File: src/rtl/sclk_burst_gen_if.sv
// Control and strobe bundle for sclk_burst_gen; SCLK_BURST_FREE_RUN_EN adds free_run.
// Latency: none, wires only.
// Backpressure: none; the consumer reacts to the strobes, en pauses the generator.
interface sclk_burst_gen_if #(
  parameter int DIV_W = 8,
  parameter int CNT_W = 8
);
  logic             en;
  logic [DIV_W-1:0] div;
  logic [CNT_W-1:0] ncyc;
  logic             cpol;
  logic             start;
  logic             abort;
`ifdef SCLK_BURST_FREE_RUN_EN
  logic             free_run;
`endif
  logic             sclk;
  logic             rise;
  logic             fall;
  logic             busy;
  logic             done;

  modport master (
`ifdef SCLK_BURST_FREE_RUN_EN
    output free_run,
`endif
    output en, div, ncyc, cpol, start, abort,
    input  sclk, rise, fall, busy, done
  );

  modport slave (
`ifdef SCLK_BURST_FREE_RUN_EN
    input  free_run,
`endif
    input  en, div, ncyc, cpol, start, abort,
    output sclk, rise, fall, busy, done
  );
endinterface

File: src/rtl/sclk_burst_gen.sv
// Burst serial-clock generator: ncyc sclk cycles at half-period div+1; SCLK_BURST_FREE_RUN_EN adds free_run.
// Latency: all outputs registered; first toggle div+1 clk after the start edge.
// Backpressure: en low freezes divider, edge count and sclk; start while busy is dropped.
module sclk_burst_gen #(
  parameter int DIV_W = 8,
  parameter int CNT_W = 8
) (
  input logic            clk,
  input logic            rst_n,
  sclk_burst_gen_if.slave bus
);

  typedef enum logic [0:0] {IDLE, RUN} state_t;

  typedef struct packed {
    logic [DIV_W-1:0] div;
    logic [CNT_W-1:0] ncyc;
    logic             cpol;
  } cfg_t;

  state_t           state_q, state_n;
  cfg_t             cfg_q, cfg_n;
  logic [DIV_W-1:0] div_cnt_q, div_cnt_n;
  logic [CNT_W:0]   edge_cnt_q, edge_cnt_n;
  logic             sclk_q, sclk_n;
  logic             rise_q, rise_n;
  logic             fall_q, fall_n;
  logic             busy_q, busy_n;
  logic             done_q, done_n;

  logic             at_div;
  logic [CNT_W:0]   edge_inc;
  logic             last_edge;
  logic             fr_live;
  logic             fr_sticky;
  logic             end_burst;

`ifdef SCLK_BURST_FREE_RUN_EN
  logic fr_q, fr_n;
  assign fr_live   = bus.free_run;
  assign fr_sticky = fr_q;
`else
  assign fr_live   = 1'b0;
  assign fr_sticky = 1'b0;
`endif

  assign at_div    = (div_cnt_q == cfg_q.div);
  assign edge_inc  = edge_cnt_q + 1'b1;
  assign last_edge = (edge_inc == {cfg_q.ncyc, 1'b0});

  // Once free-running, a burst ends only on a toggle that lands back on the idle level.
  always_comb begin
    if (fr_live)
      end_burst = 1'b0;
    else if (fr_sticky)
      end_burst = (sclk_q != cfg_q.cpol);
    else
      end_burst = last_edge;
  end

  always_ff @(posedge clk or negedge rst_n) begin
    if (!rst_n) begin
      state_q    <= IDLE;
      cfg_q      <= '0;
      div_cnt_q  <= '0;
      edge_cnt_q <= '0;
      sclk_q     <= 1'b0;
      rise_q     <= 1'b0;
      fall_q     <= 1'b0;
      busy_q     <= 1'b0;
      done_q     <= 1'b0;
`ifdef SCLK_BURST_FREE_RUN_EN
      fr_q       <= 1'b0;
`endif
    end else begin
      state_q    <= state_n;
      cfg_q      <= cfg_n;
      div_cnt_q  <= div_cnt_n;
      edge_cnt_q <= edge_cnt_n;
      sclk_q     <= sclk_n;
      rise_q     <= rise_n;
      fall_q     <= fall_n;
      busy_q     <= busy_n;
      done_q     <= done_n;
`ifdef SCLK_BURST_FREE_RUN_EN
      fr_q       <= fr_n;
`endif
    end
  end

  always_comb begin
    state_n    = state_q;
    cfg_n      = cfg_q;
    div_cnt_n  = div_cnt_q;
    edge_cnt_n = edge_cnt_q;
    sclk_n     = sclk_q;
    busy_n     = busy_q;
    rise_n     = 1'b0;
    fall_n     = 1'b0;
    done_n     = 1'b0;
`ifdef SCLK_BURST_FREE_RUN_EN
    fr_n       = fr_q;
`endif

    case (state_q)
      IDLE: begin
        sclk_n = bus.cpol;
        if (bus.start && !bus.abort) begin
          cfg_n      = '{div: bus.div, ncyc: bus.ncyc, cpol: bus.cpol};
          div_cnt_n  = '0;
          edge_cnt_n = '0;
`ifdef SCLK_BURST_FREE_RUN_EN
          fr_n       = bus.free_run;
`endif
          if (bus.ncyc == '0 && !fr_live) begin
            done_n = 1'b1;
          end else begin
            state_n = RUN;
            busy_n  = 1'b1;
          end
        end
      end

      RUN: begin
`ifdef SCLK_BURST_FREE_RUN_EN
        fr_n = fr_q | bus.free_run;
`endif
        // Abort beats a coincident toggle and never raises a strobe.
        if (bus.abort) begin
          state_n = IDLE;
          sclk_n  = cfg_q.cpol;
          busy_n  = 1'b0;
        end else if (bus.en) begin
          if (at_div) begin
            sclk_n     = ~sclk_q;
            div_cnt_n  = '0;
            edge_cnt_n = (fr_live || fr_sticky) ? edge_cnt_q : edge_inc;
            rise_n     = ~sclk_q;
            fall_n     = sclk_q;
            if (end_burst) begin
              state_n = IDLE;
              busy_n  = 1'b0;
              done_n  = 1'b1;
            end
          end else begin
            div_cnt_n = div_cnt_q + 1'b1;
          end
        end
      end

      default: begin
        state_n = IDLE;
        busy_n  = 1'b0;
      end
    endcase
  end

  assign bus.sclk = sclk_q;
  assign bus.rise = rise_q;
  assign bus.fall = fall_q;
  assign bus.busy = busy_q;
  assign bus.done = done_q;

endmodule

File: src/flat_wrapper.sv
// flat-port wrapper written by rule: the top's interface ports become plain ports
module sclk_burst_gen_flat 
#(
  parameter int DIV_W = 8,
  parameter int CNT_W = 8
)
  (clk, rst_n, bus_en, bus_div, bus_ncyc, bus_cpol, bus_start, bus_abort, bus_sclk, bus_rise, bus_fall, bus_busy, bus_done);
  sclk_burst_gen_if #(.DIV_W(DIV_W), .CNT_W(CNT_W)) bus_i ();
  input logic clk;
  input logic rst_n;
  input wire logic [$bits(bus_i.en)-1:0] bus_en;
  input wire logic [$bits(bus_i.div)-1:0] bus_div;
  input wire logic [$bits(bus_i.ncyc)-1:0] bus_ncyc;
  input wire logic [$bits(bus_i.cpol)-1:0] bus_cpol;
  input wire logic [$bits(bus_i.start)-1:0] bus_start;
  input wire logic [$bits(bus_i.abort)-1:0] bus_abort;
  output wire logic [$bits(bus_i.sclk)-1:0] bus_sclk;
  output wire logic [$bits(bus_i.rise)-1:0] bus_rise;
  output wire logic [$bits(bus_i.fall)-1:0] bus_fall;
  output wire logic [$bits(bus_i.busy)-1:0] bus_busy;
  output wire logic [$bits(bus_i.done)-1:0] bus_done;
  assign bus_i.en = bus_en;
  assign bus_i.div = bus_div;
  assign bus_i.ncyc = bus_ncyc;
  assign bus_i.cpol = bus_cpol;
  assign bus_i.start = bus_start;
  assign bus_i.abort = bus_abort;
  assign bus_sclk = bus_i.sclk;
  assign bus_rise = bus_i.rise;
  assign bus_fall = bus_i.fall;
  assign bus_busy = bus_i.busy;
  assign bus_done = bus_i.done;
  sclk_burst_gen #(.DIV_W(DIV_W), .CNT_W(CNT_W)) u_core (.clk(clk), .rst_n(rst_n), .bus(bus_i));
endmodule
File: config.mk
export PLATFORM = asap7
export DESIGN_NAME = sclk_burst_gen_flat
export DESIGN_NICKNAME = d
export VERILOG_FILES = /design/src/rtl/sclk_burst_gen_if.sv /design/src/rtl/sclk_burst_gen.sv /design/src/flat_wrapper.sv
export SDC_FILE = /design/constraint.sdc
export NUM_CORES = 1
export LEC_CHECK = 0
export ABC_AREA = 1
export BUFFER_PORTS_ARGS = -buffer_cell BUFx4_ASAP7_75t_R
export CAP_MARGIN = 20
export CORE_UTILIZATION = 45
export CORNER = BC
export CTS_BUF_LIST = BUFx8_ASAP7_75t_R
export CTS_CLUSTER_DIAMETER = 15
export DETAILED_ROUTE_END_ITERATION = 10
export GPL_TIMING_DRIVEN = 0
export MAX_ROUTING_LAYER = M5
export PLACE_DENSITY = 0.68
export SYNTH_ARGS = -nofsm -noshare
export SYNTH_HDL_FRONTEND = slang
export SYNTH_SLANG_ARGS = --single-unit
File: constraint.sdc
# times in ps, capacitances in fF
create_clock -name clk -period 200 [get_ports clk]
set_input_delay 0 -clock clk [delete_from_list [all_inputs] [get_ports clk]]
set_output_delay 0 -clock clk [all_outputs]
set_load 10 [all_outputs]
==> metrics.txt, run 1 <==
CP Max Fanout 5; CTS H-tree lvls 2; Routed wire per std cell 1.48 um; root buffer cell BUFx8; Rows 32; failing checks setup timing; layout cell share with drive strength beyond 1 36.9%; Slowest-stage cell, CP DFFASRHQNx1; M2 Wirelength 271 um; setup ws final -3.27 ps; WS Path Type register to register; M4 Wirelength 49 um; global route total overflow 0; Critical Path Source Type register; total of max-cap violations 0; drt pass-1 iters 4; RSZ-0062 raised after global routing yes; GRT Util Overall 9.51%; fill cell count 443; count of final hold-check violations 0; I/O Pins 27; latest clock arrival within the worst-skew pair 37 ps; min-delay src bus_div[4]; Final Max Slew Viols 0; Arr. time, crit path 227 ps; 1st-iter DRT viols 70; Gate Count Post-Synth 263; Yosys warnings 1; post-layout min period 203 ps; Hold WC Path Type primary input to register; Worst Hold Path EP u_core.cfg_q[13]$_DFFE_PN0P_; clock skew 2.53 ps; final antenna-violating net count 0; Rel. slew slack 55.6%; hold depth 4; Largest delay share family, worst path simple AND/OR/NAND/NOR gates; crit path buf inv count 0; die area 121 um^2; Post-Synthesis Cell Area 36.4 um^2; Power Density 18000 nW/um^2; top cells by area, synth DFFASRHQNx1 (42%), NOR2x1 (9.4%), NAND2x1 (7.2%); sequential cell area 15.2 um^2; register area share after synthesis 41.7%; final setup vio count 6; area delta synth->final 36.4%; CP endpoint kind register; Vias per Instance 5.66; Worst EP required 224 ps; Synth top cells by count DFFASRHQNx1 (40), NOR2x1 (39), INVx1 (36); M3 WL 349 um; crit-path max cell delay 49 ps; async set-or-reset flop fraction in the synthesized netlist 100%; CTS tree built; Placeable Area 77.0 um^2; total wire length 688 um; reg2reg path depth 9; top_reg_cell synth DFFASRHQNx1; Final period util 102%; CTS buffer count 5; first-pass GRT wire length 1.15 mm; deepest clock path buffer count 2; flops & latches, synth 40; diode count 0; clk slew on worst S/H paths 13 ps; Starting Density 47.2%; worst slew pin tran 142 ps; Fin Hold WS 4.59 ps; HPWL Detailed 469 um; via count 2634; CP cell instances NOR2x2 -> NAND2x2 -> NOR2x2 -> NAND2x1 -> NAND2x1 -> XOR2x2 -> NAND3x1 -> OAI21x1 -> AOI21x1; DRC Markers 0; post-synthesis cell type count 26; largest net degree at the start of global routing 41; post-place setup slack -25.8 ps; reg-to-reg setup timing slack -3 ps; Die X-Extent 11.0 um; Max Freq 4920 MHz; nets@finish 422; syn avg cell area 0.138 um^2; peak supply drop 4.59 mV; area taken by multi-input logic gates 19.2 um^2; gpl congestion 0.554; Pleak 27.0 nW; FF-to-FF Start u_core.edge_cnt_q[0]$_DFFE_PN0P_; dominant cell type by area after synthesis DFFASRHQNx1; # clock sinks 40; Die H 11.0 um; Yosys top cell area share 41.7%; status finished with violations; I/O Buffers 26; Critical R2R Capture u_core.bus.busy$_DFFE_PN0P_; count leader, synth DFFASRHQNx1; number of global-route vias before repair 2531
cell families after synthesis:
logic type,Yosys count,synth area share (%)
AO/OA/AOI/OAI,56,16.0
AND/OR/NAND/NOR,110,30.7
XOR/XNOR,11,4.85
buffers and inverters,45,6.62
flip-flops,40,41.7
other,1,0.120
repair_timing:
item	4_1_cts	5_1_grt
pin swaps	9	8
setup endpoints to repair	18	17
setup buffers	19	7
endpoints found under the hold margin	62	0
hold buffers	38	0
gates resized for setup	4	10
gates cloned	0	1
worst max path at each step:
stage,from,end,slack [ps],cells past startpoint
2_1_floorplan,u_core.edge_cnt_q[1]$_DFFE_PN0P_,u_core.bus.busy$_DFFE_PN0P_,-11,9
5_1_grt,u_core.edge_cnt_q[0]$_DFFE_PN0P_,u_core.bus.busy$_DFFE_PN0P_,-13,11
3_3_place_gp,u_core.edge_cnt_q[0]$_DFFE_PN0P_,u_core.bus.busy$_DFFE_PN0P_,-23,9
3_5_place_dp,u_core.edge_cnt_q[0]$_DFFE_PN0P_,u_core.bus.busy$_DFFE_PN0P_,-26,10
6_report,u_core.edge_cnt_q[0]$_DFFE_PN0P_,u_core.bus.busy$_DFFE_PN0P_,-3,9
4_1_cts,u_core.edge_cnt_q[0]$_DFFE_PN0P_,u_core.state_q$_DFF_PN0_,-5,11
per-stage QoR:
stage | instance area (um^2) | std cells | total power, mW | TNS (ps) | util (%)
after detailed placement | 42.6 | 392 | 0.604 | -299 | 55.3
after global routing | 49.6 | 465 | 0.923 | -89.1 | 64.5
after CTS | 48.5 | 457 | 0.886 | -9.88 | 63.0
after global placement | 42.6 | 392 | 0.603 | -277 | 55.3
final | 49.6 | 465 | 0.891 | -7.57 | 64.5
after floorplan | 38.1 | 302 | 0.555 | -55.3 | -
worst register-to-register path: stages (launching register included):
cell         delay [ps]
DFFASRHQNx1          49
NOR2x2               17
NAND2x2              22
NOR2x2               18
NAND2x1              13
NAND2x1              16
XOR2x2               24
NAND3x1              11
OAI21x1              12
AOI21x1              10
per-layer routing:
| metal | vias up | global-route usage [%] | part of all wire (%) |
|---|---|---|---|
| M1 | 1074 | - | - |
| M2 | 1454 | 16.6 | 39 |
| M3 | 88 | 14.5 | 51 |
| M4 | 18 | 2.35 | 7.1 |
| M5 | 0 | 2.19 | 2.6 |
| M6 | 0 | - | 0 |
| M7 | - | - | 0 |
layout make-up:
class / instances / share of cell area [%]
multi-input cells: 177 / 38.7
flip-flops and latches: 40 / 30.6
repair buffers: 91 / 16.2
inverters: 40 / 3.91
well taps: 64 / 3.76
tie cells: 40 / 3.53
clock buffers: 6 / 2.12
plain buffers: 5 / 1.03
clock inverters: 2 / 0.235
layout by cell type, fill, tap and decap left out, types with 9 or more instances in the layout:
master	instances
BUFx3	23
INVx1	34
AND3x1	9
DFFASRHQNx1	40
XOR2x2	11
BUFx2	41
AO21x1	23
NAND2x1	30
NOR2x1	38
BUFx4	26
TIEHIx1	40
OAI21x1	11
state kept, by name, summed over array words and instances (netlist names):
name	cells
u_core.bus.done	1
u_core.state_q	1
u_core.bus.fall	1
u_core.bus.sclk	1
u_core.bus.busy	1
u_core.cfg_q	17
u_core.edge_cnt_q	9
u_core.div_cnt_q	8
u_core.bus.rise	1
where the power goes:
part           internal (mW)  switching, mW  total (mW)
sequential             0.277         0.0417       0.318
clock                  0.139          0.105       0.244
combinational          0.170          0.159       0.329
total                  0.585          0.306       0.891
No activity file was read; power rests on OpenSTA's default activity.
==> inputs of run 2 (changes only) <==
--- a/config.mk
+++ b/config.mk
@@ -6,7 +6,7 @@
 export NUM_CORES = 1
 export LEC_CHECK = 0
 export ABC_AREA = 1
-export BUFFER_PORTS_ARGS = -buffer_cell BUFx4_ASAP7_75t_R
+export BUFFER_PORTS_ARGS = -buffer_cell BUFx2_ASAP7_75t_R
 export CAP_MARGIN = 20
 export CORE_UTILIZATION = 45
 export CORNER = BC
==> run 2 against run 1 <==
Net effect: the run still ends with setup timing unresolved; sequential power hardly changed; non-clock buffer count is 19 higher; first-iteration DRC count is 40% lower; largest cell class unchanged; critical endpoint unchanged; critical path type unchanged.
==> metrics.txt, run 2 (same netlist as run 1, synthesis figures left out) <==
status finished with violations (unchanged); failing checks setup timing (unchanged); most common cell after layout, fill and taps aside BUFx2 (unchanged); Slowest-stage cell, CP DFFASRHQNx1 (unchanged); Placeable Area 77.0 um^2 (unchanged); Pleak 27.1 nW (was 27.0 nW); Routed wire per std cell 1.49 um (was 1.48 um); Arr. time, crit path 228 ps (was 227 ps); I/O Buffers 26 (unchanged); reg-to-reg setup timing slack -6 ps (was -3 ps); layout cell share with drive strength beyond 1 39.5% (was 36.9%); Worst Hold Path EP u_core.cfg_q[10]$_DFFE_PN0P_ (was u_core.cfg_q[13]$_DFFE_PN0P_); DRC Markers 0 (unchanged); Rows 32 (unchanged); design area 50.3 um^2 (was 49.6 um^2); peak supply drop 5.58 mV (was 4.59 mV); hold depth 4 (unchanged); fill cell count 411 (was 443); total of max-cap violations 0 (unchanged); Final period util 103% (was 102%); drt pass-1 iters 2 (was 4); root buffer cell BUFx8 (unchanged); worst slew pin tran 128 ps (was 142 ps); diode count 0 (unchanged); RSZ-0062 raised after global routing yes (unchanged); gpl congestion 0.575 (was 0.554); WS Path Type register to register (unchanged); # clock sinks 40 (unchanged); Starting Density 47.2% (unchanged); area delta synth->final 38.4% (was 36.4%); Biggest register u_core.cfg_q (unchanged); total wire length 723 um (was 688 um); final antenna-violating net count 0 (unchanged); I/O Pins 27 (unchanged); CP endpoint kind register (unchanged); HPWL Detailed 475 um (was 469 um); first-pass GRT wire length 1.21 mm (was 1.15 mm); Power Density 18600 nW/um^2 (was 18000 nW/um^2); Critical Path Source Type register (unchanged); via count 2772 (was 2634); global route total overflow 0 (unchanged); clk slew on worst S/H paths 14 ps (was 13 ps); number of global-route vias before repair 2648 (was 2531); Final Max Slew Viols 0 (unchanged); CTS H-tree lvls 2 (unchanged); FF-to-FF Start u_core.cfg_q[15]$_DFFE_PN0P_ (was u_core.edge_cnt_q[0]$_DFFE_PN0P_); final core utilization 65.4% (was 64.5%); clock skew 2.93 ps (was 2.53 ps); Rel. slew slack 60.0% (was 55.6%); crit-path max cell delay 49 ps (about the same); die area 121 um^2 (unchanged); Top Registers u_core.cfg_q: 17 flops, u_core.edge_cnt_q: 9 flops, u_core.div_cnt_q: 8 flops (unchanged); Die X-Extent 11.0 um (unchanged); count of final hold-check violations 0 (unchanged); Largest register FFs 17 (unchanged); GRT Util Overall 10.0% (was 9.51%); setup ws final -5.88 ps (was -3.27 ps); crit path buf inv count 1 (was 0); deepest clock path buffer count 2 (unchanged); Critical R2R Capture u_core.bus.busy$_DFFE_PN0P_ (unchanged); Vias per Instance 5.73 (was 5.66); Largest delay share family, worst path simple AND/OR/NAND/NOR gates (unchanged); final setup vio count 3 (was 6); 1st-iter DRT viols 42 (was 70); reg2reg path depth 10 (was 9); Worst EP required 222 ps (was 224 ps); Hold WC Path Type primary input to register (unchanged); latest clock arrival within the worst-skew pair 37 ps (about the same); post-layout min period 206 ps (was 203 ps); most frequent cells in the layout BUFx2 (78), DFFASRHQNx1 (40), TIEHIx1 (40), NOR2x1 (38), INVx1 (35) (was BUFx2 (41), DFFASRHQNx1 (40), TIEHIx1 (40), NOR2x1 (38), INVx1 (34)); Placement Cell Area 41.8 um^2 (was 42.6 um^2); Die H 11.0 um (unchanged); min-delay src bus_div[1] (was bus_div[4]); CP Max Fanout 3 (was 5); CP cell instances XOR2x2 -> NOR2x1 -> NAND2x1 -> NOR2x1 -> BUFx3 -> NAND2x1 -> NOR2x1 -> NAND3x1 -> OAI21x1 -> AOI21x1 (was NOR2x2 -> NAND2x2 -> NOR2x2 -> NAND2x1 -> NAND2x1 -> XOR2x2 -> NAND3x1 -> OAI21x1 -> AOI21x1); largest net degree at the start of global routing 39 (was 41); CTS buffer count 5 (unchanged); CTS tree built (unchanged); nets@finish 441 (was 422); Max Freq 4860 MHz (was 4920 MHz); CP dominant cell by count NOR2x1; Pwr Total 938 uW (was 891 uW)
## run 2: worst max path at each step
stage,cells past startpoint,to,slack [ps],startpoint
3_5_place_dp,10,u_core.bus.busy$_DFFE_PN0P_,-24,u_core.edge_cnt_q[1]$_DFFE_PN0P_
4_1_cts,11,u_core.bus.busy$_DFFE_PN0P_,-4,u_core.edge_cnt_q[1]$_DFFE_PN0P_
6_report,10,u_core.bus.busy$_DFFE_PN0P_,-6,u_core.cfg_q[15]$_DFFE_PN0P_
5_1_grt,11,u_core.bus.busy$_DFFE_PN0P_,-12,u_core.edge_cnt_q[0]$_DFFE_PN0P_
3_3_place_gp,9,u_core.bus.busy$_DFFE_PN0P_,-23,u_core.edge_cnt_q[0]$_DFFE_PN0P_
2_1_floorplan,9,u_core.bus.busy$_DFFE_PN0P_,-11,u_core.edge_cnt_q[1]$_DFFE_PN0P_
## run 2: tightest hold or removal path: stages
cell and delay, ps:
BUFx2 10, BUFx2 12, BUFx2 12, AO21x1 15
## run 2: layout make-up
| class | instances | area (um^2) | area share [%] |
|---|---|---|---|
| tie | 40 | 1.75 | 3.48 |
| sequential | 40 | 15.2 | 30.1 |
| clock inverter | 1 | 0.0729 | 0.145 |
| clock buffer | 7 | 1.22 | 2.43 |
| timing repair buffer | 110 | 8.65 | 17.2 |
| tap | 64 | 1.87 | 3.71 |
| multi-input combinational | 177 | 19.1 | 38.0 |
| inverter | 40 | 1.94 | 3.85 |
| buffer | 5 | 0.510 | 1.01 |
## run 2: power by group
group | internal [mW] | switching (mW) | leakage [nW]
combinational | 0.186 | 0.168 | 21.6
clock | 0.160 | 0.106 | 1.11
sequential | 0.277 | 0.0410 | 4.34
total | 0.623 | 0.315 | 27.1
## run 2: per-layer routing
layer / wire length (um) / track usage, %
M7: 0 / -
M6: 0 / -
M5: 13 / 1.71
M4: 43 / 2.02
M3: 369 / 16.1
M2: 296 / 17.5
## run 2: what timing repair did
item,in CTS,in global routing
endpoints found under the setup margin,18,17
setup buffers,28,6
hold buffers,47,2
cloned,0,1
resized for setup,6,5
pin swaps,13,12
hold endpoints to repair,61,2
## run 2: stage by stage
stage | instances | worst slack, ps | hold slack [ps] | setup TNS [ps]
detailed placement | 392 | -24.0 | 14.9 | -286
global route | 484 | -11.8 | 0.320 | -36.4
CTS | 475 | -3.57 | 0.0572 | -6.51
global placement | 392 | -22.8 | 14.7 | -271
floorplan | 302 | -11.0 | -16.9 | -55.3
finish | 484 | -5.88 | 0.473 | -12.0
==> inputs of run 3 (changes only) <==
--- a/config.mk
+++ b/config.mk
@@ -8,14 +8,17 @@
 export ABC_AREA = 1
 export BUFFER_PORTS_ARGS = -buffer_cell BUFx2_ASAP7_75t_R
 export CAP_MARGIN = 20
-export CORE_UTILIZATION = 45
+export CELL_PAD_IN_SITES_DETAIL_PLACEMENT = 0
+export CELL_PAD_IN_SITES_GLOBAL_PLACEMENT = 2
+export CORE_UTILIZATION = 37
 export CORNER = BC
 export CTS_BUF_LIST = BUFx8_ASAP7_75t_R
 export CTS_CLUSTER_DIAMETER = 15
 export DETAILED_ROUTE_END_ITERATION = 10
 export GPL_TIMING_DRIVEN = 0
 export MAX_ROUTING_LAYER = M5
-export PLACE_DENSITY = 0.68
+export PLACE_DENSITY_LB_ADDON = 0.1
+export SETUP_SLACK_MARGIN = 40.0
 export SYNTH_ARGS = -nofsm -noshare
 export SYNTH_HDL_FRONTEND = slang
 export SYNTH_SLANG_ARGS = --single-unit
==> run 3 against run 2 <==
Net effect: the flow still finishes with violations (setup timing); routed wire length rose by 6.9%; critical path depth is 1 higher; worst setup slack gained 1.3 ps; final cell count grew 2.7%; worst hold slack better by 0.12 ps; final area grew 1.9%; largest power group unchanged.
==> metrics.txt, run 3 (same netlist as run 1, synthesis figures left out) <==
DP Cell Count 400 (was 392); failing checks setup timing (unchanged); CP cell instances BUFx6f -> BUFx3 -> INVx2 -> NAND3x2 -> NOR2x1 -> NOR3x1 -> OAI21x1 -> NOR2x1 -> NAND2x1 -> OAI21x1 -> AOI21x1 (was XOR2x2 -> NOR2x1 -> NAND2x1 -> NOR2x1 -> BUFx3 -> NAND2x1 -> NOR2x1 -> NAND3x1 -> OAI21x1 -> AOI21x1); number of global-route vias before repair 2639 (was 2648); M2 Wirelength 342 um (was 296 um); total of max-cap violations 0 (unchanged); first-pass GRT wire length 1.28 mm (was 1.21 mm); Pwr Total 927 uW (was 938 uW); WS Path Type register to register (unchanged); Vias per Instance 5.57 (was 5.73); Final period util 102% (was 103%); Largest register FFs 17 (unchanged); drt pass-1 iters 4 (was 2); Hold WC Path Type primary input to register (unchanged); DRC Markers 0 (unchanged); Worst EP required 223 ps (was 222 ps); gpl congestion 0.537 (was 0.575); root buffer cell BUFx8 (unchanged); post-place setup slack -25.5 ps (was -24.0 ps); most frequent cells in the layout BUFx2 (78), DFFASRHQNx1 (40), TIEHIx1 (40), NOR2x1 (37) (was BUFx2 (78), DFFASRHQNx1 (40), TIEHIx1 (40), NOR2x1 (38), INVx1 (35)); Placeable Area 96.1 um^2 (was 77.0 um^2); CTS H-tree lvls 2 (unchanged); setup ws final -4.55 ps (was -5.88 ps); GRT Util Overall 9.47% (was 10.0%); HPWL Detailed 513 um (was 475 um); largest net degree at the start of global routing 40 (was 39); latest clock arrival within the worst-skew pair 38 ps (was 37 ps); die area 142 um^2 (was 121 um^2); Starting Density 37.9% (was 47.2%); Pleak 28.3 nW (was 27.1 nW); 1st-iter DRT viols 37 (was 42); Critical Path Source Type register (unchanged); Non-Filler Instances 497 (was 484); via count 2770 (was 2772); # clock sinks 40 (unchanged); peak supply drop 6.73 mV (was 5.58 mV); crit-path max cell delay 43 ps (was 49 ps); diode count 0 (unchanged); M3 WL 363 um (was 369 um); CTS buffer count 5 (unchanged); Top Registers u_core.cfg_q: 17 flops, u_core.edge_cnt_q: 9 flops, u_core.div_cnt_q: 8 flops (unchanged); count of final hold-check violations 0 (unchanged); final setup vio count 16 (was 3); Rel. slew slack 57.2% (was 60.0%); RSZ-0062 raised after global routing yes (unchanged); Rows 36 (was 32); CP endpoint kind register (unchanged); Max Freq 4890 MHz (was 4860 MHz); M4 Wirelength 53 um (was 43 um); worst slew pin tran 137 ps (was 128 ps); sequential cell area 15.2 um^2 (unchanged); total wire length 773 um (was 723 um); Routed wire per std cell 1.56 um (was 1.49 um); most common cell after layout, fill and taps aside BUFx2 (unchanged); clock skew 2.33 ps (was 2.93 ps); global route total overflow 0 (unchanged); Arr. time, crit path 228 ps (about the same); Die H 11.9 um (was 11.0 um); Biggest register u_core.cfg_q (unchanged); CTS tree built (unchanged); clk slew on worst S/H paths 14 ps (about the same); I/O Pins 27 (unchanged); post-layout min period 205 ps (was 206 ps); I/O Buffers 26 (unchanged); CP Max Fanout 5 (was 3); deepest clock path buffer count 2 (unchanged); final antenna-violating net count 0 (unchanged); Power Density 18100 nW/um^2 (was 18600 nW/um^2); Final Max Slew Viols 0 (unchanged); area taken by multi-input logic gates 19.3 um^2 (was 19.1 um^2); area delta synth->final 41.1% (was 38.4%); Slowest-stage cell, CP DFFASRHQNx1 (unchanged); nets@finish 446 (was 441); Die X-Extent 11.9 um (was 11.0 um); status finished with violations (unchanged); fill cell count 552 (was 411); layout cell share with drive strength beyond 1 41.2% (was 39.5%); final core utilization 53.4% (was 65.4%)
==> run 3: repair_timing <==
item | in CTS | in global routing
setup endpoints to repair | 31 | 31
endpoints found under the hold margin | 61 | 0
setup buffers | 32 | 6
cloned | 1 | 0
hold buffers | 50 | 0
pin swaps | 22 | 15
gates resized for setup | 17 | 3
==> run 3: stage by stage <==
step | setup TNS [ps] | area (um^2) | hold WS, ps
floorplan | -55.3 | 38.1 | -16.9
global placement | -351 | 42.1 | 14.7
detailed placement | -368 | 42.1 | 14.8
CTS | -12.5 | 50.7 | 0.241
global route | -148 | 51.3 | 1.19
finish | -40.7 | 51.3 | 0.595
==> run 3: power by group <==
group,internal [mW],switching (mW),leakage [nW]
registers,0.276,0.0408,4.34
logic,0.182,0.165,22.9
clock network,0.142,0.120,1.04
==> run 3: worst paths after layout <==
kind / from / endpoint / slack, ps / cells after the start
max: u_core.edge_cnt_q[3]$_DFFE_PN0P_ / u_core.bus.busy$_DFFE_PN0P_ / -5 / 11
min: bus_abort / u_core.state_q$_DFF_PN0_ / 0.6 / 5
max reg2reg: u_core.edge_cnt_q[3]$_DFFE_PN0P_ / u_core.bus.busy$_DFFE_PN0P_ / -5 / 11
min reg2reg: u_core.bus.sclk$_DFFE_PN0P_ / u_core.bus.rise$_DFF_PN0_ / 48 / 1
max in group asynchronous: rst_n / u_core.edge_cnt_q[6]$_DFFE_PN0P_ / 138 / 4
min in group asynchronous: rst_n / u_core.edge_cnt_q[3]$_DFFE_PN0P_ / 8 / 3
==> run 3: critical path: cells and delay by family (launching register included) <==
kind	cells	cell delay, ps
AND/OR/NAND/NOR	5	69
flip-flops	1	43
buffers and inverters	3	42
AO/OA/AOI/OAI	3	33
==> run 3: final cells by class <==
cell class	instances	share of cell area, %
inverter	40	3.81
clock inverter	2	0.341
buffer	5	1.02
timing repair buffer	115	18.1
clock buffer	6	2.05
tie	40	3.41
sequential	40	29.6
tap	72	4.09
multi-input combinational	177	37.6
==> run 3: layer usage <==
metal	global-route usage, %	up-vias	share of wire, %
M1	-	1123	-
M5	1.56	0	1.7
M7	-	-	0
M4	1.94	14	6.9
M2	18.2	1543	44
M6	-	0	0
M3	13.9	90	47
